**src/rtl/neuron_pkg.sv**
```systemverilog
// Shared types and defaults for the single-neuron MAC stage.
package neuron_pkg;

  typedef enum logic [1:0] {
    IDLE  = 2'd0,
    ACCUM = 2'd1,
    SCALE = 2'd2,
    OUT   = 2'd3
  } state_t;

  localparam int unsigned N_IN_DEF  = 4;
  localparam int unsigned ACC_W_DEF = 20;
  localparam int unsigned SHIFT_DEF = 4;
  localparam int unsigned OUT_MAX   = 255;

endpackage

```
**src/rtl/neuron_relu_sat.sv**
```systemverilog
// Scale the accumulated sum, apply ReLU and saturate to an unsigned byte.
module neuron_relu_sat
  import neuron_pkg::*;
#(
  parameter int unsigned ACC_W = ACC_W_DEF,
  parameter int unsigned SHIFT = SHIFT_DEF
) (
  input  logic signed [ACC_W-1:0] acc,
  output logic        [7:0]       res_c
);

  logic signed [ACC_W-1:0] s;

  // Negative sums clamp to 0; any set bit above bit 7 of a positive sum saturates.
  always_comb begin
    s = acc >>> SHIFT;
    if (s[ACC_W-1]) begin
      res_c = '0;
    end else if (|s[ACC_W-2:8]) begin
      res_c = 8'(OUT_MAX);
    end else begin
      res_c = s[7:0];
    end
  end

endmodule

```
**src/rtl/neuron_mac_seq.sv**
```systemverilog
// Sequential single-neuron MAC: streams N_IN activations against stored weights,
// then scales, rectifies and presents one unsigned byte downstream.
module neuron_mac_seq
  import neuron_pkg::*;
#(
  parameter int unsigned N_IN  = N_IN_DEF,
  parameter int unsigned ACC_W = ACC_W_DEF,
  parameter int unsigned SHIFT = SHIFT_DEF
) (
  input  logic       clk,
  input  logic       rst_n,
  input  logic       ena,
  input  logic       w_load,
  input  logic [7:0] w_data,
  input  logic       in_valid,
  output logic       in_ready,
  input  logic [7:0] in_data,
  output logic       out_valid,
  input  logic       out_ready,
  output logic [7:0] out_data,
  output logic       busy
);

  localparam int unsigned IDX_W  = $clog2(N_IN);
  localparam int unsigned PROD_W = 16;

  state_t                   state_q, state_d;
  logic signed [ACC_W-1:0]  acc_q, acc_d;
  logic        [IDX_W-1:0]  idx_q, idx_d;
  logic        [IDX_W-1:0]  wptr_q, wptr_d;
  logic signed [7:0]        w_q [N_IN];
  logic signed [7:0]        w_d [N_IN];
  logic                     out_valid_d;
  logic        [7:0]        out_data_d;

  logic        [IDX_W-1:0]  idx_sel;
  logic signed [7:0]        w_sel;
  logic signed [PROD_W-1:0] prod;
  logic signed [ACC_W-1:0]  prod_ext;
  logic        [7:0]        relu_c;

  // Handshake-facing status decoded straight from the state register.
  assign in_ready = (state_q == IDLE) || (state_q == ACCUM);
  assign busy     = (state_q != IDLE);

  // Signed 8x8 product; the first beat of an evaluation always pairs with w[0].
  always_comb begin
    idx_sel  = (state_q == IDLE) ? '0 : idx_q;
    w_sel    = w_q[idx_sel];
    prod     = PROD_W'($signed(in_data)) * PROD_W'(w_sel);
    prod_ext = {{(ACC_W-PROD_W){prod[PROD_W-1]}}, prod};
  end

  neuron_relu_sat #(
    .ACC_W (ACC_W),
    .SHIFT (SHIFT)
  ) u_relu_sat (
    .acc   (acc_q),
    .res_c (relu_c)
  );

  // Next-state and datapath updates; everything holds while ena is low.
  always_comb begin
    state_d     = state_q;
    acc_d       = acc_q;
    idx_d       = idx_q;
    wptr_d      = wptr_q;
    w_d         = w_q;
    out_valid_d = out_valid;
    out_data_d  = out_data;

    if (ena) begin
      unique case (state_q)
        IDLE: begin
          if (w_load) begin
            w_d[wptr_q] = w_data;
            wptr_d      = (wptr_q == IDX_W'(N_IN-1)) ? '0 : wptr_q + IDX_W'(1);
          end
          if (in_valid) begin
            acc_d   = prod_ext;
            idx_d   = IDX_W'(1);
            state_d = ACCUM;
          end
        end
        ACCUM: begin
          if (in_valid) begin
            acc_d = acc_q + prod_ext;
            if (idx_q == IDX_W'(N_IN-1)) begin
              idx_d   = '0;
              state_d = SCALE;
            end else begin
              idx_d = idx_q + IDX_W'(1);
            end
          end
        end
        SCALE: begin
          out_data_d  = relu_c;
          out_valid_d = 1'b1;
          state_d     = OUT;
        end
        OUT: begin
          if (out_ready) begin
            out_valid_d = 1'b0;
            state_d     = IDLE;
          end
        end
        default: state_d = IDLE;
      endcase
    end
  end

  // State, weight and output registers.
  always_ff @(posedge clk or negedge rst_n) begin
    if (!rst_n) begin
      state_q   <= IDLE;
      acc_q     <= '0;
      idx_q     <= '0;
      wptr_q    <= '0;
      for (int i = 0; i < int'(N_IN); i++) begin
        w_q[i] <= '0;
      end
      out_valid <= 1'b0;
      out_data  <= '0;
    end else begin
      state_q   <= state_d;
      acc_q     <= acc_d;
      idx_q     <= idx_d;
      wptr_q    <= wptr_d;
      w_q       <= w_d;
      out_valid <= out_valid_d;
      out_data  <= out_data_d;
    end
  end

endmodule

```
**config.mk**
```make
export PLATFORM = asap7
export DESIGN_NAME = neuron_mac_seq
export DESIGN_NICKNAME = d
export VERILOG_FILES = /design/src/rtl/neuron_pkg.sv /design/src/rtl/neuron_relu_sat.sv /design/src/rtl/neuron_mac_seq.sv
export SDC_FILE = /design/constraint.sdc
export NUM_CORES = 1
export LEC_CHECK = 0
export BUFFER_PORTS_ARGS = -buffer_cell BUFx2_ASAP7_75t_R
export CAP_MARGIN = 0
export CELL_PAD_IN_SITES_DETAIL_PLACEMENT = 1
export CELL_PAD_IN_SITES_GLOBAL_PLACEMENT = 1
export CORE_ASPECT_RATIO = 1.75
export CORE_UTILIZATION = 40
export CORNER = WC
export DETAILED_ROUTE_END_ITERATION = 10
export MAX_ROUTING_LAYER = M5
export PLACE_DENSITY_LB_ADDON = 0.1
export SLEW_MARGIN = 20
export SYNTH_ARGS = -nofsm -noshare
export SYNTH_HDL_FRONTEND = slang
export SYNTH_SLANG_ARGS = --single-unit
```
**constraint.sdc**
```tcl
# times in ps, capacitances in fF
create_clock -name clk -period 1520 [get_ports clk]
set_input_delay 76 -clock clk [delete_from_list [all_inputs] [get_ports clk]]
set_output_delay 76 -clock clk [all_outputs]
set_load 0.5 [all_outputs]
```
==> results of run 1 <==
-- state kept, by name (all words and copies together), names as in the netlist --
signal     cells
w_q           32
acc_q         20
out_data       8
idx_q          2
state_q        2
wptr_q         2
out_valid      1
-- stage by stage --
step	cells	worst slack (ps)
2_1_floorplan	856	-40.2
3_3_place_gp	1043	3.24
3_5_place_dp	1043	-21.4
4_1_cts	1074	0.00977
5_1_grt	1104	-22.5
6_report	1104	21.7
-- worst max-delay path by stage --
stage | endpoint | slack [ps] | cells after the start
2_1_floorplan | acc_q[17] | -40 | 27
3_3_place_gp | acc_q[17] | 3 | 28
3_5_place_dp | acc_q[17] | -21 | 28
4_1_cts | acc_q[17] | 0.01 | 28
5_1_grt | acc_q[19] | -23 | 31
6_report | acc_q[19] | 22 | 29
-- cell type report --
cell class                      instances  area (sq um)  share of cell area, %
Clock inverter                          3         0.233                  0.203
Inverter                              125          5.48                   4.77
Clock buffer                           13          1.55                   1.35
Multi-Input combinational cell        555          65.1                   56.7
Tap cell                              152          4.43                   3.86
Sequential cell                        67          25.4                   22.1
Tie cell                               67          2.93                   2.55
Timing Repair Buffer                  122          9.74                   8.48
-- cell usage in the layout, fill, tap and decap left out, types with 3 or more instances in the layout --
cell type / n
OA211x2: 17
AND2x4: 3
NOR3x1: 4
AO22x1: 9
DFFASRHQNx1: 67
AND3x1: 38
FAx1: 52
AO21x1: 72
OA21x2: 29
OR5x1: 6
TIEHIx1: 67
AOI21x1: 13
INVx1: 124
XNOR2x1: 4
BUFx3: 17
AO221x1: 4
AOI22x1: 5
BUFx2: 97
NAND2x1: 50
BUFx6f: 7
XOR2x2: 14
AND4x1: 9
NOR2x1: 51
OR2x2: 3
OR3x1: 15
OA31x2: 3
OR4x1: 3
AND2x2: 55
MAJx2: 30
XNOR2x2: 31
OAI22x1: 7
OAI21x1: 6
BUFx4: 9
-- what timing repair did --
| item | CTS | global route |
|---|---|---|
| gates resized for setup | 2 | 10 |
| pin swaps | 9 | 41 |
| setup buffers | 15 | 26 |
| endpoints found under the setup margin | 3 | 5 |
-- cells by family after synthesis --
| kind of cell | Yosys count |
|---|---|
| buffers and inverters | 167 |
| adders and majority gates | 82 |
| xor gates and xnor gates | 49 |
| other | 1 |
| and+or+nand+nor | 246 |
| DFF | 67 |
| AOI/OAI and AO/OA | 178 |
-- layer usage --
metal,routed length (um),GRT usage [%]
M2,660,14.4
M3,1340,21.6
M4,72,1.49
M5,40,2.07
M6,0,-
M7,0,-
==> results.ini, run 1 <==
[status]
status=completed

[drt]
wl_um=2110
ant_nets=0
remaining_drc_errors=0
first_pass_iters=3
first_iter_violations=124
vias_per_cell=6.34
vias=7003
wl_per_cell_um=1.91

[synth]
syn_avg_cell_area_sq_um=0.126
synth-xor-area-share_pct=7.98
yosysMostFrequentCell=INVx1
synthSimpleGateAreaFrac_pct=22.6
netlist-cell-type-count=47
syn_inst=790
ys_ff_latch=67
synth-compound-area-share_pct=19.9
synth_area_sq_um=99.3
ys_seq_area_share_pct=25.6
ys_top_cells_by_area=DFFASRHQNx1, FAx1, AO21x1
ys_async_sr_fraction_pct=100
yosysTopAreaCell=DFFASRHQNx1
synth_flop_cell=DFFASRHQNx1
synthAdderAreaFrac_pct=14.7
ys_top_cells_by_count=INVx1, AO21x1, DFFASRHQNx1
synth_comb_area_leader=simple AND/OR/NAND/NOR gates
netlist.area_leader.share_pct=25.6
ys_warn_count=1

[setup_path]
critPathMaxFanout=5
critPathLaunchType=flop
critPathCaptureType=flop
cp_num_buf_inv=5
reg2regPathDepth=29
required_ps=1611
timing.critical_path.from=idx_q[0]
r2r_end=acc_q[19]
critPathMaxStageDelay_ps=121
worst-endpoint-arrival_ps=1589
cp_slowest_cell=DFFASRHQNx1
r2r-start=idx_q[0]
path_delay_family=adder cells
reg2reg_slack_ps=22
path_class=flop to flop

[timing]
relSlewSlack_pct=26.4
fmax_ghz=0.667
min_period_ps=1498
tightest_slew_ps=236
fin_tns_setup_ps=0
rsz0062_at_grt=true
finalHoldViolCount=0
hold_ws_ps=10.6
drv_slew=0
setup_viol=0
post-route-period-util_pct=98.6
clock_skew_ps=6.67

[clocking]
cts.root.buffer_cell=BUFx4
cts_hold_buf=0
clock_latency_ps=96
cts_tree=built
h-tree-depth=3
clockBufferDepth=2
cts.sink_count=67
cts_buffers=9
clk_pin_slew_worst_paths_ps=38

[die]
ios=33
initial_utilization_pct=40.7
rows=76
die_area_sq_um=318
die_h_um=22.8
die_w_um=13.9
core_area_sq_um=244

[cells_and_area]
diodes=0
final_area_sq_um=115
drive_gt1_share_pct=35.5
filler_cell_count=1765
fin_nets=1021
final_util_pct=47.1
synthToLayoutAreaGrowth_pct=15.7

[hold_path]
min_path_cells=2
hold_class=primary input to flop
worstHoldStart=w_data[7]
min_to=w_q[7]

[placement]
globalplace.congestion=0.569
port_buffers=32
dpl.hpwl_um=1740
dpl_cell_area_sq_um=109

[global_route]
grt_pass1_wl_um=3440
grt_max_degree=45
gr-usage-all-layers_pct=10.9
first_global_vias=7303
grt_overflow=0

[flow_run]
drv_cap=0

Power of run 1 is left out: the tool's default activity adds up to more than one toggle a clock period on the data nets, which glitch-free logic cannot reach.
==> run 2: changes to the inputs <==
- CORE_ASPECT_RATIO: 1.75 -> not set
- clock period: 1520 -> 1630 ps (I/O delays scaled with it)
==> results.ini, run 2 (same netlist as run 1, synthesis figures left out) <==
[drt]
remaining_drc_errors=0
route.m4.wl_um=84
ant_nets=0
wl_m2_um=914
m3_length_um=1110
vias_per_cell=6.94
wl_per_cell_um=2.09
wl_um=2140
first_pass_iters=3
first_iter_violations=99
vias=7090

[clocking]
clockBufferDepth=2
cts.sink_count=67
clk_pin_slew_worst_paths_ps=41
h-tree-depth=3
clock_latency_ps=97
cts_tree=built
cts_buffers=9
cts.root.buffer_cell=BUFx4

[setup_path]
reg2regPathDepth=31
required_ps=1720
r2r_end=acc_q[19]
critPathCaptureType=flop
critPathLaunchType=flop
path_class=flop to flop
cp_num_buf_inv=8
critPathMaxStageDelay_ps=105
reg2reg_slack_ps=51
path_delay_family=adder cells
cp_slowest_cell=DFFASRHQNx1
r2r-start=idx_q[0]
critPathMaxFanout=8
worst-endpoint-arrival_ps=1669

[timing]
clock_skew_ps=7.34
rsz0062_at_grt=true
fmax_ghz=0.633
setup_viol=0
post-route-period-util_pct=96.8
min_period_ps=1579
finalHoldViolCount=0
drv_slew=0
relSlewSlack_pct=25.0
tightest_slew_ps=240

[hold_path]
hold_class=primary input to asynchronous set/reset pin

[cells_and_area]
fin_nets=974
diodes=0
synthToLayoutAreaGrowth_pct=10.9
top_regs=w_q x32, acc_q x20, out_data x8
final_cell_mix=INVx1, AO21x1, DFFASRHQNx1, TIEHIx1, AND2x2
largest_reg_flops=32
final_util_pct=44.7
filler_cell_count=1619
regMostFlops=w_q
seqCellArea_sq_um=25.4
drive_gt1_share_pct=31.7
layout_commonest_cell=INVx1
multi_input_area_sq_um=64.7

[die]
die_h_um=17.8
core_area_sq_um=246
rows=58
die_area_sq_um=315
die_w_um=17.8
initial_utilization_pct=40.3
ios=33

[global_route]
gr-usage-all-layers_pct=10.9
grt_pass1_wl_um=3490
first_global_vias=6811
grt_max_degree=45
grt_overflow=0

[status]
status=completed

[placement]
port_buffers=32
globalplace.congestion=0.593
dpl.hpwl_um=1670

[flow_run]
drv_cap=0

run 2: cell type report:
| cell class | count | share of cell area (%) |
|---|---|---|
| Timing Repair Buffer | 75 | 5.58 |
| Inverter | 125 | 4.97 |
| Clock buffer | 11 | 1.21 |
| Clock inverter | 5 | 0.649 |
| Tap cell | 116 | 3.07 |
| Multi-Input combinational cell | 555 | 58.8 |
| Sequential cell | 67 | 23.1 |
| Tie cell | 67 | 2.66 |
run 2: stage by stage:
stage	cells	setup slack (ps)	hold WS, ps	area (sq um)	TNS, ps
after global placement	981	-22.2	83.3	106	-47.4
final	1021	51.4	4.08	110	0
after floorplan	856	30.5	53.3	102	0
after CTS	1003	5.50	13.4	108	0
after global routing	1021	-7.93	8.16	110	-7.93
after detailed placement	984	-46.6	84.6	106	-121
run 2: worst max path at each step:
stage	from	slack, ps	endpoint	depth (start not counted)
final	idx_q[0]	51	acc_q[19]	31
after floorplan	state_q[1]	30	acc_q[17]	28
after CTS	idx_q[0]	6	acc_q[19]	29
after global placement	idx_q[0]	-22	acc_q[19]	27
after global routing	idx_q[0]	-8	acc_q[19]	31
after detailed placement	idx_q[0]	-47	acc_q[19]	27
run 2: repair_timing:
action	4_1_cts	5_1_grt
hold endpoints to repair	0	0
setup buffers	3	14
resized for setup	0	1
endpoints found under the setup margin	3	5
hold buffers	0	0
pin swaps	2	8
run 2: per-layer routing:
| metal | global-route usage (%) | vias to the layer above | share of wire (%) |
|---|---|---|---|
| M2 | 20.2 | 4202 | 43 |
| M6 | - | 0 | 0 |
| M7 | - | - | 0 |
| M1 | - | 2636 | - |
| M5 | 1.09 | 0 | 1.2 |
| M4 | 1.48 | 27 | 3.9 |
| M3 | 17.7 | 225 | 52 |
Power of run 2 is left out for the same reason.
==> run 3: changes to the inputs <==
- HOLD_SLACK_MARGIN: not set -> 3.0
- REMOVE_ABC_BUFFERS: not set -> 1
==> results.ini, run 3 (same netlist as run 1, synthesis figures left out) <==
[status]
status=completed

[setup_path]
cp_num_buf_inv=6
worst-endpoint-arrival_ps=1652
path_delay_family=adder cells
path_class=flop to flop
critPathLaunchType=flop
crit_end=acc_q[19]
r2r_end=acc_q[19]
r2r-start=idx_q[0]
critPathCaptureType=flop
required_ps=1721
timing.critical_path.from=idx_q[0]
critPathMaxStageDelay_ps=107
crit_cells=28
reg2reg_slack_ps=69
reg2regPathDepth=28
critPathMaxFanout=11
cp_slowest_cell=FAx1

[timing]
post-route-period-util_pct=95.8
relSlewSlack_pct=27.5
rsz0062_at_grt=false
finalHoldViolCount=0
clock_skew_ps=7.82
fmax_ghz=0.641
min_period_ps=1561
setup_viol=0
tightest_slew_ps=232
drv_slew=0

[die]
rows=58
initial_utilization_pct=40.3
die_w_um=17.8
die_area_sq_um=315
die_h_um=17.8
ios=33
core_area_sq_um=246

[cells_and_area]
final_cell_mix=INVx1, AO21x1, DFFASRHQNx1, TIEHIx1, AND2x2
drive_gt1_share_pct=31.3
final_util_pct=44.2
regMostFlops=w_q
final_cells=1014
synthToLayoutAreaGrowth_pct=9.66
layout_commonest_cell=INVx1
fin_nets=967
top_regs=w_q x32, acc_q x20, out_data x8
largest_reg_flops=32
diodes=0

[clocking]
clockBufferDepth=2
cts_buffers=9
cts.root.buffer_cell=BUFx4
cts.sink_count=67
clock_latency_ps=94
h-tree-depth=3
cts_tree=built
clk_pin_slew_worst_paths_ps=39

[drt]
ant_nets=0
vias_per_cell=6.76
remaining_drc_errors=0
wl_per_cell_um=2.02
wl_um=2050
vias=6855
first_pass_iters=3
first_iter_violations=168

[global_route]
first_global_vias=6821
gr-usage-all-layers_pct=10.5
grt_overflow=0
grt_pass1_wl_um=3380
grt_max_degree=39

[hold_path]
hold_class=primary input to flop
min_path_cells=2

[placement]
port_buffers=32
dpl.hpwl_um=1640
placedCellCount=979
globalplace.congestion=0.595

[flow_run]
drv_cap=0

## run 3: metal layers
layer | wire length [um] | GRT usage, %
M7 | 0 | -
M6 | 0 | -
M5 | 34 | 1.78
M4 | 82 | 1.46
M3 | 1120 | 18.0
M2 | 814 | 17.8
## run 3: stage by stage
stage | cell area (sq um) | setup TNS [ps] | worst slack (ps) | hold WS, ps
5_1_grt | 109 | 0 | 1.50 | 10.8
3_5_place_dp | 105 | -21.8 | -11.9 | 86.1
4_1_cts | 107 | 0 | 4.85 | 12.8
3_3_place_gp | 105 | 0 | 10.8 | 84.0
2_1_floorplan | 98.5 | -125 | -50.5 | 53.3
6_report | 109 | 0 | 68.8 | 17.4
## run 3: final cells by class
cell class,instances,area [sq um]
multi-input combinational,555,64.8
clock inverter,5,0.437
clock buffer,11,1.20
fill,1650,137
timing repair buffer,68,5.23
tap,116,3.38
tie,67,2.93
sequential,67,25.4
inverter,125,5.47
## run 3: worst min-delay path by stage
stage	start	endpoint	slack, ps
6_report	w_data[0]	w_q[0]	17
5_1_grt	w_data[1]	w_q[1]	11
4_1_cts	w_data[0]	w_q[0]	13
3_5_place_dp	out_valid	out_valid	86
3_3_place_gp	out_valid	out_valid	84
2_1_floorplan	rst_n	acc_q[0]	53
## run 3: repair_timing
action | CTS | global route
setup buffers | 2 | 12
endpoints found under the setup margin | 3 | 5
hold buffers | 1 | 0
pin swaps | 2 | 9
gates resized for setup | 0 | 3
hold endpoints to repair | 29 | 0
## run 3: worst reg2reg max path, delay by kind of cell (launching register included)
family | cells | stage delay, ps
AOI/OAI and AO/OA | 7 | 311
xor gates and xnor gates | 1 | 73
adders and majority gates | 10 | 658
buffers and inverters | 6 | 219
DFF | 1 | 91
and+or+nand+nor | 4 | 206
Power of run 3 is left out for the same reason.
